<file path="src/rtl/cmm_pkg.sv">
// Shared types for the complex matrix multiplier and its operand loader.
// Latency: n/a (types and constants only).
// Backpressure: n/a.
package cmm_pkg;

  localparam int ELEM_WIDTH     = 19;
  localparam int N_ELEMS        = 16;
  localparam int BYTES_PER_ELEM = 3;
  localparam int ASM_BITS       = 8 * BYTES_PER_ELEM;

  typedef logic signed [ELEM_WIDTH-1:0] elem_t;

  typedef enum logic [2:0] {
    SYNC,
    COLLECT,
    EMIT,
    FINISH,
    WAIT_DONE
  } loader_state_e;

  // Element index order is {operand,row,col,imag}, imag toggling fastest:
  // A00r, A00i, A01r, A01i, A10r, ... B11i.
  typedef struct packed {
    logic operand;
    logic row;
    logic col;
    logic imag;
  } elem_tag_t;

  function automatic elem_tag_t idx_to_tag(input logic [3:0] idx);
    return elem_tag_t'(idx);
  endfunction

endpackage

</file>
<file path="src/rtl/byte_word_assembler.sv">
// Packs little-endian bytes into a 24-bit word and range-checks it as a WIDTH-bit signed value.
// Latency: a byte appears in the word one cycle after byte_vld_i.
// Backpressure: none; every byte presented with byte_vld_i is taken.
module byte_word_assembler
  import cmm_pkg::*;
#(
  parameter int WIDTH = ELEM_WIDTH
) (
  input  logic             clk,
  input  logic             reset,
  input  logic             clear_i,
  input  logic             byte_vld_i,
  input  logic [7:0]       byte_dat_i,
  output logic [1:0]       count_o,
  output logic [WIDTH-1:0] elem_o,
  output logic             in_range_o
);

  logic [ASM_BITS-1:0] word_q, word_d;
  logic [1:0]          cnt_q, cnt_d;

  // Shift new bytes in from the top so the first byte ends up as the LSB;
  // a clear that coincides with a byte counts that byte as byte 0.
  always_comb begin
    word_d = word_q;
    cnt_d  = cnt_q;
    if (byte_vld_i) begin
      word_d = {byte_dat_i, word_q[ASM_BITS-1:8]};
    end
    if (clear_i) begin
      cnt_d = byte_vld_i ? 2'd1 : 2'd0;
    end else if (byte_vld_i) begin
      cnt_d = cnt_q + 2'd1;
    end
  end

  // Assembly and byte-count registers.
  always_ff @(posedge clk) begin
    if (reset) begin
      word_q <= '0;
      cnt_q  <= '0;
    end else begin
      word_q <= word_d;
      cnt_q  <= cnt_d;
    end
  end

  assign count_o    = cnt_q;
  assign elem_o     = word_q[WIDTH-1:0];
  // Sign extension is valid only if everything from the sign bit up agrees.
  assign in_range_o = (&word_q[ASM_BITS-1:WIDTH-1]) | ~(|word_q[ASM_BITS-1:WIDTH-1]);

endmodule

</file>
<file path="src/rtl/operand_stream_loader.sv">
// Frames a UART byte stream into 16 tagged signed elements for the matrix multiplier.
// Latency: in_ready two cycles after an element's 3rd byte; in_finished one cycle after the 16th.
// Backpressure: none upstream; bytes arriving while waiting for mult_done are dropped and flagged.
module operand_stream_loader
  import cmm_pkg::*;
#(
  parameter int         WIDTH          = ELEM_WIDTH,
  parameter logic [7:0] SYNC_BYTE      = 8'hA5,
  parameter int         TIMEOUT_CYCLES = 100000
) (
  input  logic             clk,
  input  logic             reset,
  input  logic [7:0]       rx_data,
  input  logic             rx_valid,
  input  logic             mult_done,
  output logic [WIDTH-1:0] matrix_in,
  output logic             imag,
  output logic             row,
  output logic             col,
  output logic             operand,
  output logic             in_ready,
  output logic             in_finished,
  output logic             busy,
  output logic             frame_error,
  output logic             overrun
);

  localparam int             TMO_W    = $clog2(TIMEOUT_CYCLES);
  localparam logic [TMO_W-1:0] TMO_LAST = TMO_W'(TIMEOUT_CYCLES - 1);

  loader_state_e    state_q, state_d;
  logic [3:0]       idx_q, idx_d;
  logic [TMO_W-1:0] tmo_q, tmo_d;
  logic [WIDTH-1:0] matrix_q;
  elem_tag_t        tag_q;
  logic             in_ready_q, in_ready_d;
  logic             in_finished_q, in_finished_d;
  logic             frame_error_q, frame_error_d;
  logic             overrun_q, overrun_d;
  logic             load;

  logic             asm_clr, asm_vld, asm_in_range;
  logic [1:0]       asm_cnt;
  logic [WIDTH-1:0] asm_elem;

  byte_word_assembler #(
    .WIDTH(WIDTH)
  ) u_asm (
    .clk       (clk),
    .reset     (reset),
    .clear_i   (asm_clr),
    .byte_vld_i(asm_vld),
    .byte_dat_i(rx_data),
    .count_o   (asm_cnt),
    .elem_o    (asm_elem),
    .in_range_o(asm_in_range)
  );

  // Frame FSM: next state, byte routing, strobes and sticky flags.
  always_comb begin
    state_d       = state_q;
    idx_d         = idx_q;
    tmo_d         = '0;
    asm_clr       = 1'b0;
    asm_vld       = 1'b0;
    load          = 1'b0;
    in_ready_d    = 1'b0;
    in_finished_d = 1'b0;
    frame_error_d = frame_error_q;
    overrun_d     = overrun_q;
    case (state_q)
      SYNC: begin
        if (rx_valid && rx_data == SYNC_BYTE) begin
          frame_error_d = 1'b0;
          overrun_d     = 1'b0;
          idx_d         = '0;
          asm_clr       = 1'b1;
          state_d       = COLLECT;
        end
      end
      COLLECT: begin
        asm_vld = rx_valid;
        if (rx_valid) begin
          if (asm_cnt == 2'(BYTES_PER_ELEM - 1)) begin
            state_d = EMIT;
          end
        end else if (tmo_q == TMO_LAST) begin
          frame_error_d = 1'b1;
          state_d       = SYNC;
        end else begin
          tmo_d = tmo_q + TMO_W'(1);
        end
      end
      EMIT: begin
        if (!asm_in_range) begin
          frame_error_d = 1'b1;
          state_d       = SYNC;
        end else begin
          load       = 1'b1;
          in_ready_d = 1'b1;
          if (idx_q == 4'(N_ELEMS - 1)) begin
            state_d = FINISH;
          end else begin
            // The word is consumed this cycle, so a byte arriving now
            // safely becomes byte 0 of the next element.
            asm_clr = 1'b1;
            asm_vld = rx_valid;
            idx_d   = idx_q + 4'd1;
            state_d = COLLECT;
          end
        end
      end
      FINISH: begin
        in_finished_d = 1'b1;
        state_d       = WAIT_DONE;
      end
      WAIT_DONE: begin
        if (rx_valid) begin
          overrun_d = 1'b1;
        end
        if (mult_done) begin
          state_d = SYNC;
        end
      end
      default: state_d = SYNC;
    endcase
  end

  // State, counters, flags, and the element/tag output registers.
  always_ff @(posedge clk) begin
    if (reset) begin
      state_q       <= SYNC;
      idx_q         <= '0;
      tmo_q         <= '0;
      matrix_q      <= '0;
      tag_q         <= '0;
      in_ready_q    <= 1'b0;
      in_finished_q <= 1'b0;
      frame_error_q <= 1'b0;
      overrun_q     <= 1'b0;
    end else begin
      state_q       <= state_d;
      idx_q         <= idx_d;
      tmo_q         <= tmo_d;
      in_ready_q    <= in_ready_d;
      in_finished_q <= in_finished_d;
      frame_error_q <= frame_error_d;
      overrun_q     <= overrun_d;
      if (load) begin
        matrix_q <= asm_elem;
        tag_q    <= idx_to_tag(idx_q);
      end
    end
  end

  assign matrix_in   = matrix_q;
  assign operand     = tag_q.operand;
  assign row         = tag_q.row;
  assign col         = tag_q.col;
  assign imag        = tag_q.imag;
  assign in_ready    = in_ready_q;
  assign in_finished = in_finished_q;
  assign frame_error = frame_error_q;
  assign overrun     = overrun_q;
  assign busy        = (state_q != SYNC);

endmodule

</file>
<file path="config.mk">
export PLATFORM = ihp-sg13g2
export DESIGN_NAME = operand_stream_loader
export DESIGN_NICKNAME = d
export VERILOG_FILES = /design/src/rtl/cmm_pkg.sv /design/src/rtl/byte_word_assembler.sv /design/src/rtl/operand_stream_loader.sv
export SDC_FILE = /design/constraint.sdc
export NUM_CORES = 1
export LEC_CHECK = 0
export CORE_UTILIZATION = 44
export DETAILED_ROUTE_END_ITERATION = 8
export DONT_BUFFER_PORTS = 1
export SLEW_MARGIN = 20
export SYNTH_ARGS = -nofsm -noshare
export SYNTH_HDL_FRONTEND = slang
export SYNTH_SLANG_ARGS = --single-unit
</file>
<file path="constraint.sdc">
create_clock -name clk -period 2.3 [get_ports clk]
set_input_delay 0.23 -clock clk [delete_from_list [all_inputs] [get_ports clk]]
set_output_delay 0.23 -clock clk [all_outputs]
set_load 0.02 [all_outputs]
</file>
==> impl_metrics.json, run 1 <==
{
  "syn_to_final_growth_pct": 15.2,
  "start_util_pct": 44.9,
  "synthDominantCellAreaShare_pct": 57.0,
  "grt_pass1_vias": 2837,
  "yosysTopAreaCell": "dfrbpq_1",
  "n_antenna_cell": 0,
  "p_leak_uw": 0.471,
  "yosys_warnings": 1,
  "io_pins": 40,
  "grt_remaining_overflow": 0,
  "core-area_mm2": 0.0147,
  "power.density_mw_per_mm2": 357,
  "r2r_slack_ns": 0.66,
  "ant_nets": 0,
  "period_minus_slack_ns": 1.64,
  "cp-end-kind": "flip-flop",
  "arrival_ns": 1.85,
  "port_buffers": 0,
  "status": "finished, violations left",
  "via_count": 2696,
  "postCtsSetupRepairBufs": 0,
  "gr-usage-all-layers_pct": 6.07,
  "synthFlopType": "dfrbpq_1",
  "crit_top_cell": "buf_1",
  "clkPwrFrac_pct": 32.0,
  "syn_area_mm2": 0.00662,
  "max_freq_mhz": 611,
  "critPathKind": "reg2reg",
  "fillerInstances": 844,
  "drive_gt1_share_pct": 6.37,
  "r2r-end": "u_asm.word_q[3]$_SDFFE_PP0P_",
  "via_per_inst": 5.54,
  "h-tree-depth": 4,
  "switching_share_pct": 13.6,
  "p_seq_share_pct": 66.5,
  "grt_pass1_wl_um": 16900,
  "final_net_count": 498,
  "tightest_slew_ns": 0.359,
  "rsz0062_at_grt": "no",
  "insertion_delay_ns": 0.34,
  "crit_required_ns": 2.52,
  "wirelength_um": 10400,
  "r2r_start": "u_asm.word_q[18]$_SDFFE_PP0P_",
  "worstRegToRegCells": 8,
  "grt_antenna_before_repair": 0,
  "max-vdd-ir-drop_mv": 4.30,
  "critPathCapture": "u_asm.word_q[3]$_SDFFE_PP0P_",
  "cts.sinks": 77,
  "holdCritPathClass": "in2reg",
  "drc": 0,
  "ys_types": 30,
  "chipWidth_um": 158,
  "violations": "max-fanout violations",
  "critPathMaxStageDelay_ns": 0.31,
  "yosysMostFrequentCell": "nand2_1",
  "gp_congestion": 0.449,
  "cts_hold_buf": 8,
  "numCtsBuffers": 17,
  "slowest_stage": "o21ai_1",
  "dp_cells": 451,
  "p_int_uw": 2350,
  "critPathMaxFanout": 7,
  "taps": 0,
  "clock_skew_ns": 0.00183,
  "setup_viol": 0,
  "dp.final_hpwl_um": 7480,
  "ctsResizeCount": 0,
  "syn_inst": 381,
  "drt_iter0_drc": 122,
  "ys_seq_elements": 77,
  "drv_fanout": 1,
  "start_kind": "flip-flop",
  "clk_pin_slew_ns": 0.03,
  "drt_pre_antenna_iters": 4,
  "finalCritPeriodShare_pct": 71.2,
  "wl_per_cell_um": 21.4,
  "cts_buffer_depth": 2,
  "synth.yosys.seq_area_share_pct": 57.0,
  "synth_common_cells": "82 x nand2_1, 77 x dfrbpq_1, 51 x a21oi_1",
  "stdcell_count": 487,
  "maxCapViolCount": 0,
  "power.share.combinational_pct": 1.5,
  "dieHeight_um": 158,
  "hold_violations": 0,
  "root_buffer": "buf_4",
  "synth_area_leaders": "dfrbpq_1 57%, nand2_1 9.0%, a21oi_1 7.0%, nand2b_1 4.1%, xor2_1 2.4%",
  "slew_violations": 0,
  "critPathLaunch": "u_asm.word_q[18]$_SDFFE_PP0P_",
  "cts_tree": "done",
  "path_cells": "nor4_2 -> a22oi_1 -> o21ai_1 -> buf_1 -> buf_1 -> buf_1 -> nand2b_1 -> a21oi_1",
  "finalSetupTns_ns": 0,
  "switchingPower_uw": 370,
  "slew_headroom_pct": 85.7,
  "num_rows": 32,
  "synth_area_per_cell_um2": 17.4,
  "die-area_mm2": 0.0249,
  "grt_max_degree": 54
}
-- metal layers --
layer	vias up	wire length, µm	global-route usage, %
Metal2	1182	5940	16.2
Metal4	0	194	0
Metal1	1466	-	-
Metal5	-	0	0
Metal3	48	4290	8.90
-- state kept, by name (all words and copies together) (netlist names) --
signal / cells
row: 1
operand: 1
matrix_in: 19
imag: 1
col: 1
frame_error: 1
tmo_q: 17
u_asm.word_q: 24
overrun: 1
idx_q: 4
in_ready: 1
in_finished: 1
state_q: 3
u_asm.count_o: 2
-- logic make-up (layout without fill, tap and decap cells) --
kind of cell              after synthesis  after routing  share of synthesized area, %
buffers and inverters                  27             57                          4.28
and+or+nand+nor                       192            192                          25.3
DFF                                    77             77                          57.0
other                                   1             77                         0.110
AOI/OAI and AO/OA                      66             66                          9.40
xor gates and xnor gates               18             18                          3.95
-- area by class of cell --
type	count	area (µm²)	share of cell area [%]
Sequential cell	77	3770	49.5
Multi-Input combinational cell	276	2560	33.5
Tie cell	77	559	7.33
Timing Repair Buffer	31	299	3.92
Inverter	6	32.7	0.428
Clock inverter	3	16.3	0.214
Clock buffer	17	392	5.14
-- critical path: cells and delay by family, from the launching register on --
kind / cells / cell delay, ns
AOI/OAI and AO/OA: 3 / 0.57
buffers and inverters: 3 / 0.48
and+or+nand+nor: 2 / 0.26
DFF: 1 / 0.22
-- worst min-delay path by stage --
stage | start | endpoint | cells past startpoint
floorplan | u_asm.word_q[0]$_SDFFE_PP0P_ | matrix_in[0]$_SDFFE_PP0P_ | 2
global placement | u_asm.word_q[5]$_SDFFE_PP0P_ | matrix_in[5]$_SDFFE_PP0P_ | 2
detailed placement | u_asm.word_q[6]$_SDFFE_PP0P_ | matrix_in[6]$_SDFFE_PP0P_ | 2
CTS | rx_data[2] | u_asm.word_q[18]$_SDFFE_PP0P_ | 2
global route | rx_data[3] | u_asm.word_q[19]$_SDFFE_PP0P_ | 2
finish | rx_data[2] | u_asm.word_q[18]$_SDFFE_PP0P_ | 2
-- through the flow --
stage | total power, µW | worst slack [ns] | hold slack (ns) | cell area [µm²] | utilization (%)
detailed placement | 1850 | 0.715 | 0.286 | 7030 | 47.7
CTS | 2740 | 0.642 | 0.00703 | 7570 | 51.3
global placement | 1850 | 0.707 | 0.279 | 7030 | 47.7
floorplan | 1850 | 1.16 | 0.274 | 7170 | -
global route | 2800 | 0.508 | 0.00357 | 7630 | 51.7
finish | 2720 | 0.663 | 0.0142 | 7630 | 51.7
-- layout by cell type (no fill, tap or decap), drive strengths merged, types with 9 or more instances in the layout --
cell type / count
a21oi: 51
buf: 40
dfrbpq: 77
inv: 9
nand2: 82
nand2b: 30
nand3: 12
nand4: 9
nor2: 27
tiehi: 77
xor2: 11
-- power groups by stage --
stage / Combinational [µW] / Clock, µW / Sequential, µW
floorplan: 25.3 / 0 / 1830
global placement: 18.2 / 0 / 1830
detailed placement: 18.1 / 0 / 1830
CTS: 34.8 / 892 / 1810
global route: 46.1 / 949 / 1810
finish: 39.9 / 870 / 1810
(Power assumes the default switching activity.)
==> run 2: changes to the inputs <==
==> constraint.sdc (replaced) <==
create_clock -name clk -period 1.7 [get_ports clk]
set_input_delay 0.17 -clock clk [delete_from_list [all_inputs] [get_ports clk]]
set_output_delay 0.17 -clock clk [all_outputs]
set_load 0.02 [all_outputs]
==> run 2 against run 1 <==
The flow still finishes with violations (max-fanout violations). Register-to-register slack worse by 0.44 ns. Maximum frequency is 11% higher. First-iteration DRC count is 14% higher. Worst setup slack worse by 0.44 ns. Sequential share of layout area is 0.65 points lower. Worst hold slack better by 0.029 ns. Sequential power is 35% higher. Via count is 0.22% higher. Critical path type unchanged.
==> impl_metrics.json, run 2 (synthesis results as in run 1) <==
{
  "status": "finished, violations left",
  "violations": "max-fanout violations",
  "most-common-layout-cells": "82 x nand2_1, 77 x dfrbpq_1, 77 x tiehi",
  "gr-usage-all-layers_pct": 6.05,
  "slew_headroom_pct": 87.9,
  "hold_depth": 2,
  "cts_tree": "done",
  "wl_metal3_um": 4380,
  "rsz0062_at_grt": "no",
  "wl_per_cell_um": 21.3,
  "dp_cells": 458,
  "dieHeight_um": 158,
  "switching_share_pct": 13.6,
  "core-area_mm2": 0.0147,
  "start_kind": "flip-flop",
  "root_buffer": "buf_4",
  "wirelength_um": 10600,
  "finalCritPeriodShare_pct": 86.9,
  "hold_violations": 0,
  "grt_antenna_before_repair": 0,
  "fillerInstances": 832,
  "insertion_delay_ns": 0.33,
  "crit_required_ns": 1.91,
  "io_pins": 40,
  "clock_skew_ns": 0.00284,
  "stdcell_count": 497,
  "max-vdd-ir-drop_mv": 10.8,
  "n_antenna_cell": 0,
  "clkPwrFrac_pct": 31.9,
  "grt_remaining_overflow": 0,
  "wl_metal4_um": 184,
  "cts_buffer_depth": 2,
  "drive_gt1_share_pct": 6.44,
  "total_power_uw": 3690,
  "layout_setup_ws_ns": 0.222,
  "holdCritPathClass": "in2reg",
  "dr.max_layer_used": "Metal4",
  "drc": 0,
  "power.share.combinational_pct": 1.6,
  "largest_reg_flops": 24,
  "h-tree-depth": 4,
  "start_util_pct": 44.9,
  "drt_pre_antenna_iters": 4,
  "drt-metal2-wl_um": 6010,
  "setup_viol": 0,
  "period_minus_slack_ns": 1.48,
  "p_seq_share_pct": 66.5,
  "drv_fanout": 1,
  "grt_max_degree": 55,
  "switchingPower_uw": 502,
  "top_register": "u_asm.word_q",
  "finalSetupTns_ns": 0,
  "syn_to_final_growth_pct": 16.8,
  "p_leak_uw": 0.468,
  "clk_pin_slew_ns": 0.03,
  "tightest_slew_ns": 0.304,
  "chipWidth_um": 158,
  "final_common_cell": "nand2_1",
  "final_net_count": 508,
  "num_rows": 32,
  "drt_iter0_drc": 139,
  "dp.final_hpwl_um": 7660,
  "via_count": 2702,
  "max_freq_mhz": 677,
  "maxCapViolCount": 0,
  "critPathKind": "reg2reg",
  "power.density_mw_per_mm2": 477,
  "grt_pass1_vias": 2843,
  "fin_worst_hold_slack_ns": 0.0436,
  "arrival_ns": 1.68,
  "gp_congestion": 0.446,
  "worstRegToRegCells": 8,
  "die-area_mm2": 0.0249,
  "port_buffers": 0,
  "cts.sinks": 77,
  "critPathMaxFanout": 8,
  "dp_slack_ns": 0.225,
  "ant_nets": 0,
  "taps": 0,
  "grt_pass1_wl_um": 17000,
  "slew_violations": 0,
  "via_per_inst": 5.44,
  "cp-end-kind": "flip-flop",
  "p_int_uw": 3180,
  "numCtsBuffers": 17,
  "ctsResizeCount": 0
}
[run 2: through the flow]
| stage | utilization, % | area [µm²] |
|---|---|---|
| floorplan | - | 7170 |
| global placement | 48.0 | 7080 |
| detailed placement | 48.0 | 7080 |
| CTS | 52.0 | 7670 |
| global route | 52.4 | 7730 |
| finish | 52.4 | 7730 |
[run 2: repair_timing]
item / CTS / global route
hold endpoints to repair: 56 / 0
setup buffers: 0 / 0
hold buffers: 11 / 0
[run 2: worst max-delay path, stage by stage, from the launching register on]
cell and delay, ns:
dfrbpq_1 0.23, and4_1 0.18, a22oi_1 0.19, o21ai_1 0.17, buf_1 0.17, buf_1 0.19
buf_1 0.11, nand2_1 0.06, a21oi_1 0.06
[run 2: metal layers]
metal / vias up / track usage (%)
Metal5: - / 0
Metal4: 0 / 0
Metal3: 39 / 9.12
Metal2: 1176 / 15.8
Metal1: 1487 / -
[run 2: power groups by stage]
stage | combinational [µW] | clock (µW) | sequential (µW)
CTS | 52.6 | 1210 | 2450
global placement | 24.6 | 0 | 2480
detailed placement | 24.8 | 0 | 2480
global route | 68.4 | 1290 | 2450
floorplan | 34.2 | 0 | 2480
finish | 60.0 | 1180 | 2450
[run 2: path summary, 6_finish.rpt]
kind                                                      to                     startpoint  slack, ns
worst max-delay path            u_asm.word_q[3]$_SDFFE_PP0P_  u_asm.word_q[20]$_SDFFE_PP0P_       0.22
worst min-delay path                 state_q[0]$_SDFFE_PP0P_                          reset       0.04
worst max register to register  u_asm.word_q[3]$_SDFFE_PP0P_  u_asm.word_q[20]$_SDFFE_PP0P_       0.22
worst min register to register     matrix_in[1]$_SDFFE_PP0P_   u_asm.word_q[1]$_SDFFE_PP0P_       0.30
[run 2: area by class of cell]
type / instances / area [µm²] / area share (%)
Clock buffer: 17 / 392 / 5.07
Clock inverter: 3 / 16.3 / 0.211
Inverter: 6 / 32.7 / 0.423
Multi-Input combinational cell: 276 / 2560 / 33.1
Sequential cell: 77 / 3770 / 48.8
Tie cell: 77 / 559 / 7.23
Timing Repair Buffer: 41 / 401 / 5.19
